`src/rtl/wb_pkg.sv`:
```
// Shared types and defaults for the writeback register-file write path.
package wb_pkg;
  localparam int REG_ADDR_W       = 5;
  localparam int DATA_W           = 32;
  localparam int DEF_DEPTH        = 4;
  localparam int DEF_STARVE_LIMIT = 8;

  typedef struct packed {
    logic                  valid;
    logic [REG_ADDR_W-1:0] rd;
    logic [DATA_W-1:0]     data;
  } wr_entry_t;
endpackage

```
`src/rtl/wr_fifo.sv`:
```
// Circular buffer of deferred MDU writes; slots are exposed so the owner can squash and scan them.
module wr_fifo
  import wb_pkg::*;
#(
  parameter int DEPTH = DEF_DEPTH
) (
  input  logic                  clk,
  input  logic                  reset_n,
  input  logic                  push,
  input  wr_entry_t             push_entry,
  input  logic                  pop,
  input  logic [DEPTH-1:0]      inval,
  output wr_entry_t             head,
  output wr_entry_t [DEPTH-1:0] slots,
  output logic                  full,
  output logic                  empty
);
  localparam int PW = $clog2(DEPTH);

  logic [PW-1:0] wptr, rptr;
  logic [PW:0]   count;

  always_ff @(posedge clk) begin
    if (!reset_n) begin
      wptr  <= '0;
      rptr  <= '0;
      count <= '0;
      for (int i = 0; i < DEPTH; i++) slots[i] <= '0;
    end else begin
      for (int i = 0; i < DEPTH; i++)
        if (inval[i]) slots[i].valid <= 1'b0;
      // Popped slots drop their valid bit so stale data never shows in the scan.
      if (pop) begin
        slots[rptr].valid <= 1'b0;
        rptr              <= rptr + 1'b1;
      end
      // Push lands last: a same-cycle push into the popped slot wins.
      if (push) begin
        slots[wptr] <= push_entry;
        wptr        <= wptr + 1'b1;
      end
      case ({push, pop})
        2'b10:   count <= count + 1'b1;
        2'b01:   count <= count - 1'b1;
        default: count <= count;
      endcase
    end
  end

  assign head  = slots[rptr];
  assign full  = (count == (PW+1)'(DEPTH));
  assign empty = (count == '0);
endmodule

```
`src/rtl/regfile_write_arbiter.sv`:
```
// Single RF write port shared by the in-order pipeline (priority) and a buffered MDU result stream.
module regfile_write_arbiter
  import wb_pkg::*;
#(
  parameter int DEPTH        = DEF_DEPTH,
  parameter int STARVE_LIMIT = DEF_STARVE_LIMIT
) (
  input  logic                  clk,
  input  logic                  reset_n,
  input  logic                  RegWriteW,
  input  logic [REG_ADDR_W-1:0] WriteRegW,
  input  logic [DATA_W-1:0]     ResultW,
  input  logic                  md_valid,
  input  logic [REG_ADDR_W-1:0] md_reg,
  input  logic [DATA_W-1:0]     md_data,
  output logic                  md_ready,
  output logic                  rf_we,
  output logic [REG_ADDR_W-1:0] rf_wa,
  output logic [DATA_W-1:0]     rf_wd,
  output logic [31:0]           pending_mask,
  output logic                  stall_req
);
  localparam int SW = $clog2(STARVE_LIMIT + 1);

  logic                  full, empty, pop, push, bypass;
  logic                  sel_we;
  logic [REG_ADDR_W-1:0] sel_wa;
  logic [DATA_W-1:0]     sel_wd;
  logic [DEPTH-1:0]      inval;
  logic [SW-1:0]         starve_cnt;
  wr_entry_t             head, push_entry;
  wr_entry_t [DEPTH-1:0] slots;

  always_comb begin
    pop      = reset_n && !RegWriteW && !empty;
    bypass   = reset_n && !RegWriteW && empty && md_valid;
    md_ready = reset_n && (!full || pop);
    push     = md_valid && md_ready && !bypass;
    push_entry = '{valid: 1'b1, rd: md_reg, data: md_data};
  end

  // A newer pipeline write kills older buffered writes to the same register.
  always_comb begin
    inval = '0;
    for (int i = 0; i < DEPTH; i++)
      inval[i] = reset_n && RegWriteW && (WriteRegW != '0) && (slots[i].rd == WriteRegW);
  end

  wr_fifo #(.DEPTH(DEPTH)) u_fifo (
    .clk        (clk),
    .reset_n    (reset_n),
    .push       (push),
    .push_entry (push_entry),
    .pop        (pop),
    .inval      (inval),
    .head       (head),
    .slots      (slots),
    .full       (full),
    .empty      (empty)
  );

  always_comb begin
    pending_mask = '0;
    for (int i = 0; i < DEPTH; i++)
      if (slots[i].valid) pending_mask[slots[i].rd] = 1'b1;
    pending_mask[0] = 1'b0;
    if (!reset_n) pending_mask = '0;
  end

  always_comb begin
    sel_we = 1'b0;
    sel_wa = '0;
    sel_wd = '0;
    if (RegWriteW) begin
      sel_we = 1'b1;
      sel_wa = WriteRegW;
      sel_wd = ResultW;
    end else if (!empty) begin
      sel_we = head.valid;
      sel_wa = head.rd;
      sel_wd = head.data;
    end else if (md_valid) begin
      sel_we = 1'b1;
      sel_wa = md_reg;
      sel_wd = md_data;
    end
    rf_we = reset_n && sel_we && (sel_wa != '0);
    rf_wa = rf_we ? sel_wa : '0;
    rf_wd = rf_we ? sel_wd : '0;
  end

  // Counts pipeline cycles that keep a non-empty buffer from draining.
  always_ff @(posedge clk) begin
    if (!reset_n)                          starve_cnt <= '0;
    else if (pop || empty)                 starve_cnt <= '0;
    else if (starve_cnt != SW'(STARVE_LIMIT)) starve_cnt <= starve_cnt + 1'b1;
  end

  assign stall_req = reset_n && (starve_cnt == SW'(STARVE_LIMIT));
endmodule

```
`config.mk`:
```
export PLATFORM = asap7
export DESIGN_NAME = regfile_write_arbiter
export DESIGN_NICKNAME = d
export VERILOG_FILES = /design/src/rtl/wb_pkg.sv /design/src/rtl/wr_fifo.sv /design/src/rtl/regfile_write_arbiter.sv
export SDC_FILE = /design/constraint.sdc
export NUM_CORES = 1
export LEC_CHECK = 0
export BUFFER_PORTS_ARGS = -buffer_cell BUFx2_ASAP7_75t_R
export CAP_MARGIN = 20
export CORE_ASPECT_RATIO = 0.9
export CORE_MARGIN = 1.2
export CORE_UTILIZATION = 35
export CORNER = TC
export CTS_BUF_LIST = BUFx4_ASAP7_75t_R BUFx8_ASAP7_75t_R
export DETAILED_ROUTE_END_ITERATION = 10
export PLACE_DENSITY_LB_ADDON = 0.2
export SLEW_MARGIN = 20
export SYNTH_ARGS = -nofsm -noshare
export SYNTH_HDL_FRONTEND = slang
export SYNTH_SLANG_ARGS = --single-unit
```
`constraint.sdc`:
```
# times in ps, capacitances in fF
create_clock -name clk -period 470 [get_ports clk]
set_input_delay 47 -clock clk [delete_from_list [all_inputs] [get_ports clk]]
set_output_delay 47 -clock clk [all_outputs]
set_load 2 [all_outputs]
```
==> results of run 1 <==
-- flip-flops by register name (all words and copies together) (netlist names) --
register,count
u_fifo.slots,152
starve_cnt,4
u_fifo.count,3
u_fifo.rptr,2
u_fifo.wptr,2
-- worst paths after layout --
path                                        start                end  slack, ps  cells past startpoint
worst max register to register    u_fifo.count[2]  u_fifo.slots[149]         71                      6
worst max-delay path              u_fifo.count[2]          rf_wd[30]          9                      6
worst min-delay path                  md_data[22]   u_fifo.slots[22]         16                      2
worst min register to register  u_fifo.slots[151]  u_fifo.slots[151]         70                      2
-- placed cells by master, fill, tap and decap left out, drive strengths merged, types with 4 or more instances in the layout --
| master | netlist | layout |
|---|---|---|
| AO22 | 51 | 51 |
| OR2 | 5 | 5 |
| NAND2 | 232 | 232 |
| AO32 | 12 | 12 |
| AOI21 | 4 | 4 |
| OR3 | 39 | 39 |
| OR4 | 4 | 4 |
| AND5 | 7 | 7 |
| OA211 | 259 | 259 |
| XOR2 | 23 | 23 |
| BUF | 119 | 198 |
| INV | 100 | 108 |
| OA31 | 4 | 8 |
| AO221 | 4 | 4 |
| AND2 | 5 | 5 |
| AND3 | 85 | 85 |
| CKINVDC | 0 | 6 |
| OA21 | 74 | 74 |
| DFFHQN | 163 | 163 |
| NOR2 | 5 | 5 |
-- power by group through the flow --
| stage | clock, mW | combinational [mW] | sequential [mW] |
|---|---|---|---|
| final | 0.338 | 0.185 | 0.435 |
| after global routing | 0.354 | 0.195 | 0.435 |
| after CTS | 0.341 | 0.176 | 0.435 |
| after detailed placement | 0 | 0.172 | 0.453 |
| after global placement | 0 | 0.171 | 0.453 |
| after floorplan | 0 | 0.141 | 0.449 |
-- layer usage --
metal  vias up  GRT usage, %
M1        4531             -
M2        6763          21.9
M5           2          2.08
M6           0             0
M3         744          15.8
M7           -             0
M4         110          2.40
-- what timing repair did --
item / in CTS / in global routing
endpoints found under the setup margin: 32 / 32
pin swaps: 0 / 18
resized for setup: 1 / 47
setup buffers: 2 / 3
gates cloned: 1 / 3
-- worst reg2reg max path, stage delays in order (launching register included) --
cell,delay (ps)
DFFHQNx1_ASAP7_75t_R,81
XOR2x2_ASAP7_75t_R,45
AO21x1_ASAP7_75t_R,35
OR3x1_ASAP7_75t_R,40
BUFx6f_ASAP7_75t_R,28
NAND2x1_ASAP7_75t_R,123
OA211x2_ASAP7_75t_R,34
-- synthesized netlist by cell type --
| library cell | count |
|---|---|
| OA211x2_ASAP7_75t_R | 259 |
| NAND2x1_ASAP7_75t_R | 232 |
| DFFHQNx1_ASAP7_75t_R | 163 |
| INVx1_ASAP7_75t_R | 100 |
| BUFx2_ASAP7_75t_R | 93 |
| AND3x1_ASAP7_75t_R | 85 |
| OA21x2_ASAP7_75t_R | 74 |
| AO22x1_ASAP7_75t_R | 51 |
| OR3x1_ASAP7_75t_R | 39 |
| XOR2x2_ASAP7_75t_R | 23 |
| BUFx3_ASAP7_75t_R | 19 |
| AO32x1_ASAP7_75t_R | 12 |
| AND5x1_ASAP7_75t_R | 7 |
| AND2x2_ASAP7_75t_R | 5 |
| BUFx6f_ASAP7_75t_R | 5 |
| NOR2x1_ASAP7_75t_R | 5 |
| OR2x2_ASAP7_75t_R | 5 |
| AO221x1_ASAP7_75t_R | 4 |
| AOI21x1_ASAP7_75t_R | 4 |
| OA31x2_ASAP7_75t_R | 4 |
| OR4x1_ASAP7_75t_R | 4 |
| AND4x1_ASAP7_75t_R | 3 |
| AO21x1_ASAP7_75t_R | 3 |
| AO33x2_ASAP7_75t_R | 2 |
| BUFx12f_ASAP7_75t_R | 2 |
| NAND3x1_ASAP7_75t_R | 2 |
| OAI21x1_ASAP7_75t_R | 2 |
| OR5x1_ASAP7_75t_R | 1 |
| TIELOx1_ASAP7_75t_R | 1 |
| XNOR2x2_ASAP7_75t_R | 1 |
-- layout make-up --
| class | count | area [sq um] |
|---|---|---|
| multi-input cells | 831 | 87.7 |
| well taps | 142 | 4.14 |
| clock buffers | 18 | 3.15 |
| inverters | 100 | 4.40 |
| fillers | 2101 | 250 |
| clock inverters | 14 | 2.87 |
| flip-flops and latches | 163 | 47.6 |
| tie cells | 1 | 0.0437 |
| repair buffers | 180 | 15.4 |
-- cell families after synthesis --
| group | after synthesis |
|---|---|
| AOI/OAI and AO/OA | 415 |
| xor gates and xnor gates | 24 |
| buffers and inverters | 219 |
| DFF | 163 |
| other | 1 |
| and+or+nand+nor | 388 |
==> impl_metrics.xml, run 1 <==
<?xml version="1.0" encoding="UTF-8"?>
<metrics>
  <group name="outcome">
    <metric name="run_status" unit="">finished clean</metric>
  </group>
  <group name="timing">
    <metric name="count_of_final_setup_violators" unit="">0</metric>
    <metric name="worst_pin_slew" unit="ps">274</metric>
    <metric name="timing_hold_violations_final" unit="">0</metric>
    <metric name="pins_over_slew_limit" unit="">0</metric>
    <metric name="fin_worst_hold_slack" unit="ps">16.0</metric>
    <metric name="final.setup.tns" unit="ps">0</metric>
    <metric name="max_frequency" unit="GHz">2.17</metric>
    <metric name="finalClockSkew" unit="ps">4.76</metric>
    <metric name="finalCriticalPeriod" unit="ps">461</metric>
    <metric name="worst_slack" unit="ps">8.56</metric>
    <metric name="rsz0062_at_grt" unit="">yes</metric>
    <metric name="timing.final.crit_share" unit="%">98.2</metric>
    <metric name="slew_headroom" unit="%">14.5</metric>
  </group>
  <group name="synthesis">
    <metric name="post_synth_main_area_contributors" unit="">DFFHQNx1_ASAP7_75t_R 32%, OA211x2_ASAP7_75t_R 20%, NAND2x1_ASAP7_75t_R 14%, OA21x2_ASAP7_75t_R 5.1%, AND3x1_ASAP7_75t_R 5.0%</metric>
    <metric name="post_synthesis_share_of_cell_area_spent_on_full_adders_half_adders_and_majority_gates" unit="%">0</metric>
    <metric name="synth_compound_area_share" unit="%">32.7</metric>
    <metric name="yosys_warnings" unit="">1</metric>
    <metric name="synth_comb_area_leader" unit="">compound AO/OA/AOI/OAI gates</metric>
    <metric name="synth.cell_area" unit="sq um">148</metric>
    <metric name="yosys.area.top_type_share" unit="%">32.0</metric>
    <metric name="postSynthAreaPerCell" unit="sq um">0.123</metric>
    <metric name="synth_seq_cells" unit="">163</metric>
    <metric name="seq_area_frac_synth" unit="%">32.0</metric>
    <metric name="yosys.cell_types.count" unit="">30</metric>
    <metric name="post_synth_inst_count" unit="">1210</metric>
    <metric name="synthSimpleGateAreaFrac" unit="%">23.2</metric>
    <metric name="synth_xor_xnor_area_share" unit="%">2.59</metric>
    <metric name="post-synth-top-area-cell" unit="">DFFHQNx1_ASAP7_75t_R</metric>
    <metric name="syn_nets" unit="">1288</metric>
  </group>
  <group name="pwr">
    <metric name="cellLeakagePower" unit="nW">163</metric>
    <metric name="vdd.ir_drop.worst" unit="V">0.00296</metric>
    <metric name="switchingPower" unit="mW">0.290</metric>
    <metric name="internal_power" unit="mW">0.668</metric>
    <metric name="sequentialPowerShare" unit="%">45.4</metric>
    <metric name="netSwitchingFraction" unit="%">30.3</metric>
    <metric name="comb_power_share" unit="%">19.3</metric>
    <metric name="power.density_cell_area" unit="mW/mm^2">5800</metric>
    <metric name="pwr-share-clk" unit="%">35.3</metric>
    <metric name="post-layout-total-power" unit="mW">0.959</metric>
  </group>
  <group name="routing">
    <metric name="number_of_remaining_drc_errors" unit="">0</metric>
    <metric name="detailedRoute.firstPassIterationCount" unit="">4</metric>
    <metric name="drt_wl_total" unit="um">4020</metric>
    <metric name="ant_nets" unit="">0</metric>
    <metric name="detail_route.iter0.violations" unit="">390</metric>
    <metric name="routed-via-count" unit="">12200</metric>
    <metric name="avgRoutedWirePerCell" unit="um">2.77</metric>
    <metric name="number_of_vias_per_cell" unit="">8.39</metric>
    <metric name="m3_length" unit="um">1830</metric>
    <metric name="dr_wl_m4" unit="um">332</metric>
    <metric name="wirelength_m2" unit="um">1740</metric>
  </group>
  <group name="placed_design">
    <metric name="dpl_worst_slack" unit="ps">29.6</metric>
    <metric name="finalWeightedCongestion" unit="">0.563</metric>
    <metric name="placement.io_buffers" unit="">148</metric>
    <metric name="hpwl" unit="um">2480</metric>
    <metric name="numPlacedInstances" unit="">1408</metric>
    <metric name="placed_cell_area" unit="sq um">157</metric>
  </group>
  <group name="clock_network">
    <metric name="cts-root-buf" unit="">BUFx8_ASAP7_75t_R</metric>
    <metric name="clock_pin_transition_on_the_worst_setup_and_hold_timing_paths" unit="ps">21</metric>
    <metric name="worstSkewPairLatency" unit="ps">66</metric>
    <metric name="cts_max_level" unit="">4</metric>
    <metric name="cts_buffers" unit="">17</metric>
    <metric name="tritoncts_clock_tree" unit="">done</metric>
    <metric name="max-clock-path-buffers" unit="">2</metric>
    <metric name="cts_num_sinks" unit="">163</metric>
    <metric name="cts_hold_buffers" unit="">0</metric>
  </group>
  <group name="floorplanning">
    <metric name="core_area" unit="sq um">415</metric>
    <metric name="dieHeight" unit="um">21.9</metric>
    <metric name="design.portCount" unit="">150</metric>
    <metric name="fp.dieArea" unit="sq um">529</metric>
    <metric name="std_cell_rows" unit="">71</metric>
    <metric name="die_width" unit="um">24.1</metric>
    <metric name="floorplan.initialDensity" unit="%">35.8</metric>
  </group>
  <group name="layout">
    <metric name="post_route_cells_drive_above_1_share" unit="%">45.8</metric>
    <metric name="post-route-util" unit="%">39.9</metric>
    <metric name="nNetsFinal" unit="">1372</metric>
    <metric name="antennaDiodeCount" unit="">0</metric>
    <metric name="design_area" unit="sq um">165</metric>
    <metric name="finish.cell_count_without_fillers" unit="">1449</metric>
    <metric name="area_delta_synth_final" unit="%">11.4</metric>
  </group>
  <group name="global_routing">
    <metric name="global_route_wire_length_before_repair" unit="um">5870</metric>
    <metric name="grt_pass1_vias" unit="">10200</metric>
    <metric name="grt_usage" unit="%">8.63</metric>
    <metric name="largest_net_degree_at_the_start_of_global_routing" unit="">171</metric>
    <metric name="grt-ovfl-total" unit="">0</metric>
  </group>
  <group name="critical_path">
    <metric name="crit_buf_inv" unit="">1</metric>
    <metric name="cp.required" unit="ps">423</metric>
    <metric name="crit_path_end_kind" unit="">output port</metric>
    <metric name="timing.critical_path.slowest_stage_cell" unit="">DFFHQNx1_ASAP7_75t_R</metric>
    <metric name="worst_path_largest_cell_delay" unit="ps">81</metric>
    <metric name="cp_max_fo" unit="">8</metric>
    <metric name="critical_path.top_delay_family" unit="">compound AO/OA/AOI/OAI gates</metric>
    <metric name="worstSetupPathType" unit="">reg2out</metric>
    <metric name="critical_path_arrival" unit="ps">414</metric>
    <metric name="crit_chain" unit="">AND3x1, AO32x1, OR4x2, OA31x2, OA211x2, BUFx3</metric>
    <metric name="critical_path.startpoint_type" unit="">flop</metric>
  </group>
  <group name="worst_hold_path">
    <metric name="hp-class" unit="">in2reg</metric>
  </group>
  <group name="run">
    <metric name="count_of_maximum_capacitance_violations" unit="">0</metric>
  </group>
</metrics>
(Power assumes the default switching activity.)
==> inputs of run 2 (changes only) <==
--- a/config.mk
+++ b/config.mk
@@ -9,7 +9,7 @@
 export CAP_MARGIN = 20
 export CORE_ASPECT_RATIO = 0.9
 export CORE_MARGIN = 1.2
-export CORE_UTILIZATION = 35
+export CORE_UTILIZATION = 25
 export CORNER = TC
 export CTS_BUF_LIST = BUFx4_ASAP7_75t_R BUFx8_ASAP7_75t_R
 export DETAILED_ROUTE_END_ITERATION = 10
==> run 2 against run 1 <==
Maximum frequency fell by 0.19%. Global-route usage decreased by 1.7 points. Non-clock buffer count is 15 higher. Register-to-register slack improved by 61 ps. Final area rose by 1.0%. Sequential cell count is the same. Hold slack improved by 1.5 ps. Count of clock-buffer cells in the layout increased by 3. Critical endpoint is now rf_wd[11]. Largest cell class unchanged.
==> impl_metrics.xml, run 2 (same netlist as run 1, synthesis figures left out) <==
<?xml version="1.0" encoding="UTF-8"?>
<metrics>
  <group name="critical_path">
    <metric name="timing.critical_path.slowest_stage_cell" unit="">DFFHQNx3_ASAP7_75t_R</metric>
    <metric name="worstSetupPathType" unit="">reg2out</metric>
    <metric name="r2r-start" unit="">u_fifo.count[2]</metric>
    <metric name="critical_path.startpoint_type" unit="">flop</metric>
    <metric name="crit_buf_inv" unit="">4</metric>
    <metric name="cp.required" unit="ps">423</metric>
    <metric name="critical_path.top_delay_family" unit="">buffers and inverters</metric>
    <metric name="critical_path_arrival" unit="ps">415</metric>
    <metric name="ff2ff_setup_slack" unit="ps">132</metric>
    <metric name="crit_top_cell" unit="">OA211x2_ASAP7_75t_R</metric>
    <metric name="worst-r2r-cell-count" unit="">6</metric>
    <metric name="crit_path_end_kind" unit="">output port</metric>
    <metric name="crit_chain" unit="">BUFx3, BUFx10, BUFx24, OA211x2, OA21x2, OR3x1, OA211x2, BUFx2</metric>
    <metric name="cp_max_fo" unit="">28</metric>
    <metric name="reg2reg_to" unit="">u_fifo.slots[67]</metric>
    <metric name="worst_path_largest_cell_delay" unit="ps">74</metric>
  </group>
  <group name="clock_network">
    <metric name="clock_pin_transition_on_the_worst_setup_and_hold_timing_paths" unit="ps">19</metric>
    <metric name="max-clock-path-buffers" unit="">2</metric>
    <metric name="tritoncts_clock_tree" unit="">done</metric>
    <metric name="cts_hold_buffers" unit="">0</metric>
    <metric name="worstSkewPairLatency" unit="ps">67</metric>
    <metric name="cts_num_sinks" unit="">163</metric>
    <metric name="cts_buffers" unit="">17</metric>
    <metric name="cts-root-buf" unit="">BUFx8_ASAP7_75t_R</metric>
    <metric name="cts_max_level" unit="">4</metric>
  </group>
  <group name="global_routing">
    <metric name="grt-ovfl-total" unit="">0</metric>
    <metric name="global_route_wire_length_before_repair" unit="um">6140</metric>
    <metric name="grt_usage" unit="%">6.91</metric>
    <metric name="largest_net_degree_at_the_start_of_global_routing" unit="">101</metric>
    <metric name="grt_pass1_vias" unit="">10300</metric>
  </group>
  <group name="worst_hold_path">
    <metric name="min_to" unit="">u_fifo.slots[54]</metric>
    <metric name="worstHoldStart" unit="">md_data[16]</metric>
    <metric name="hp-class" unit="">in2reg</metric>
    <metric name="timing.hold.worst_path_depth" unit="">2</metric>
  </group>
  <group name="layout">
    <metric name="area_occupied_by_multi_input_gates" unit="sq um">86.8</metric>
    <metric name="seq_area" unit="sq um">47.6</metric>
    <metric name="layout.cells.most_common" unit="">OA211x2_ASAP7_75t_R</metric>
    <metric name="nNetsFinal" unit="">1383</metric>
    <metric name="post-route-util" unit="%">28.5</metric>
    <metric name="top_library_cells_by_usage_in_the_layout_fill_and_taps_aside" unit="">259 x OA211x2_ASAP7_75t_R, 232 x NAND2x1_ASAP7_75t_R, 157 x DFFHQNx1_ASAP7_75t_R, 147 x BUFx2_ASAP7_75t_R, 99 x INVx1_ASAP7_75t_R</metric>
    <metric name="largest_register" unit="">u_fifo.slots</metric>
    <metric name="post_route_cells_drive_above_1_share" unit="%">46.1</metric>
    <metric name="num-fill-cells" unit="">2715</metric>
    <metric name="largest_registers" unit="">u_fifo.slots (152), starve_cnt (4), u_fifo.count (3)</metric>
    <metric name="area_delta_synth_final" unit="%">12.6</metric>
    <metric name="largest_register_ffs" unit="">152</metric>
    <metric name="finish.cell_count_without_fillers" unit="">1531</metric>
    <metric name="antennaDiodeCount" unit="">0</metric>
  </group>
  <group name="routing">
    <metric name="avgRoutedWirePerCell" unit="um">2.86</metric>
    <metric name="ant_nets" unit="">0</metric>
    <metric name="routed-via-count" unit="">12200</metric>
    <metric name="dr_wl_m4" unit="um">300</metric>
    <metric name="number_of_remaining_drc_errors" unit="">0</metric>
    <metric name="wirelength_m2" unit="um">1990</metric>
    <metric name="drt_wl_total" unit="um">4370</metric>
    <metric name="m3_length" unit="um">1980</metric>
    <metric name="number_of_vias_per_cell" unit="">7.98</metric>
    <metric name="detailedRoute.firstPassIterationCount" unit="">4</metric>
    <metric name="detail_route.iter0.violations" unit="">298</metric>
  </group>
  <group name="placed_design">
    <metric name="hpwl" unit="um">2700</metric>
    <metric name="finalWeightedCongestion" unit="">0.554</metric>
    <metric name="numPlacedInstances" unit="">1486</metric>
    <metric name="placement.io_buffers" unit="">148</metric>
  </group>
  <group name="timing">
    <metric name="max_frequency" unit="GHz">2.16</metric>
    <metric name="slew_headroom" unit="%">54.9</metric>
    <metric name="fin_worst_hold_slack" unit="ps">17.5</metric>
    <metric name="final.setup.tns" unit="ps">0</metric>
    <metric name="rsz0062_at_grt" unit="">yes</metric>
    <metric name="finalCriticalPeriod" unit="ps">462</metric>
    <metric name="count_of_final_setup_violators" unit="">0</metric>
    <metric name="worst_pin_slew" unit="ps">144</metric>
    <metric name="timing_hold_violations_final" unit="">0</metric>
    <metric name="pins_over_slew_limit" unit="">0</metric>
    <metric name="timing.final.crit_share" unit="%">98.4</metric>
    <metric name="finalClockSkew" unit="ps">4.54</metric>
  </group>
  <group name="floorplanning">
    <metric name="die_width" unit="um">28.1</metric>
    <metric name="floorplan.initialDensity" unit="%">25.3</metric>
    <metric name="design.portCount" unit="">150</metric>
    <metric name="core_area" unit="sq um">587</metric>
    <metric name="fp.dieArea" unit="sq um">717</metric>
    <metric name="std_cell_rows" unit="">85</metric>
    <metric name="dieHeight" unit="um">25.5</metric>
  </group>
  <group name="outcome">
    <metric name="run_status" unit="">finished clean</metric>
  </group>
  <group name="run">
    <metric name="count_of_maximum_capacitance_violations" unit="">0</metric>
  </group>
  <group name="pwr">
    <metric name="vdd.ir_drop.worst" unit="V">0.00240</metric>
    <metric name="power.density_cell_area" unit="mW/mm^2">5640</metric>
    <metric name="cellLeakagePower" unit="nW">165</metric>
  </group>
</metrics>
run 2: worst max-delay path by stage:
stage / startpoint / to / slack [ps] / cells after the start
after global placement: u_fifo.rptr[0] / rf_wd[20] / 29 / 6
after floorplan: u_fifo.rptr[0] / rf_wd[10] / 125 / 9
after detailed placement: u_fifo.rptr[0] / rf_wd[20] / 36 / 6
final: u_fifo.rptr[0] / rf_wd[11] / 8 / 8
after CTS: u_fifo.count[2] / rf_wd[23] / 1 / 8
after global routing: u_fifo.rptr[0] / rf_wd[11] / -4 / 8
run 2: final cells by class:
class                           instances  share of cell area, %
Multi-Input combinational cell        827                   51.9
Sequential cell                       163                   28.5
Timing Repair Buffer                  195                   10.4
Tap cell                              213                   3.72
Inverter                              100                   2.63
Clock buffer                           21                   2.11
Clock inverter                         11                  0.689
Tie cell                                1                 0.0262
run 2: what timing repair did:
action / in CTS / in global routing
endpoints found under the hold margin: 0 / 0
resized for setup: 4 / 9
setup buffers: 3 / 1
pin swaps: 0 / 11
setup endpoints to repair: 26 / 26
cloned: 0 / 6
run 2: layer usage:
layer / global-route usage (%) / part of all wire [%]
M2: 17.5 / 46
M3: 12.8 / 45
M4: 1.92 / 6.9
M5: 1.39 / 2.3
M6: 0 / 0
M7: 0 / 0
run 2: per-stage QoR:
| step | instance area [sq um] | worst slack (ps) | power, mW |
|---|---|---|---|
| after floorplan | 148 | 125 | 0.589 |
| after global placement | 159 | 29.0 | 0.628 |
| after detailed placement | 159 | 36.3 | 0.628 |
| after CTS | 164 | 1.09 | 0.939 |
| after global routing | 167 | -4.24 | 0.970 |
| final | 167 | 7.67 | 0.942 |
run 2: power breakdown:
group / internal [mW] / leakage [nW] / switching (mW)
logic: 0.0944 / 123 / 0.0944
clock network: 0.155 / 5.86 / 0.163
registers: 0.426 / 36.2 / 0.00963
total: 0.676 / 165 / 0.267
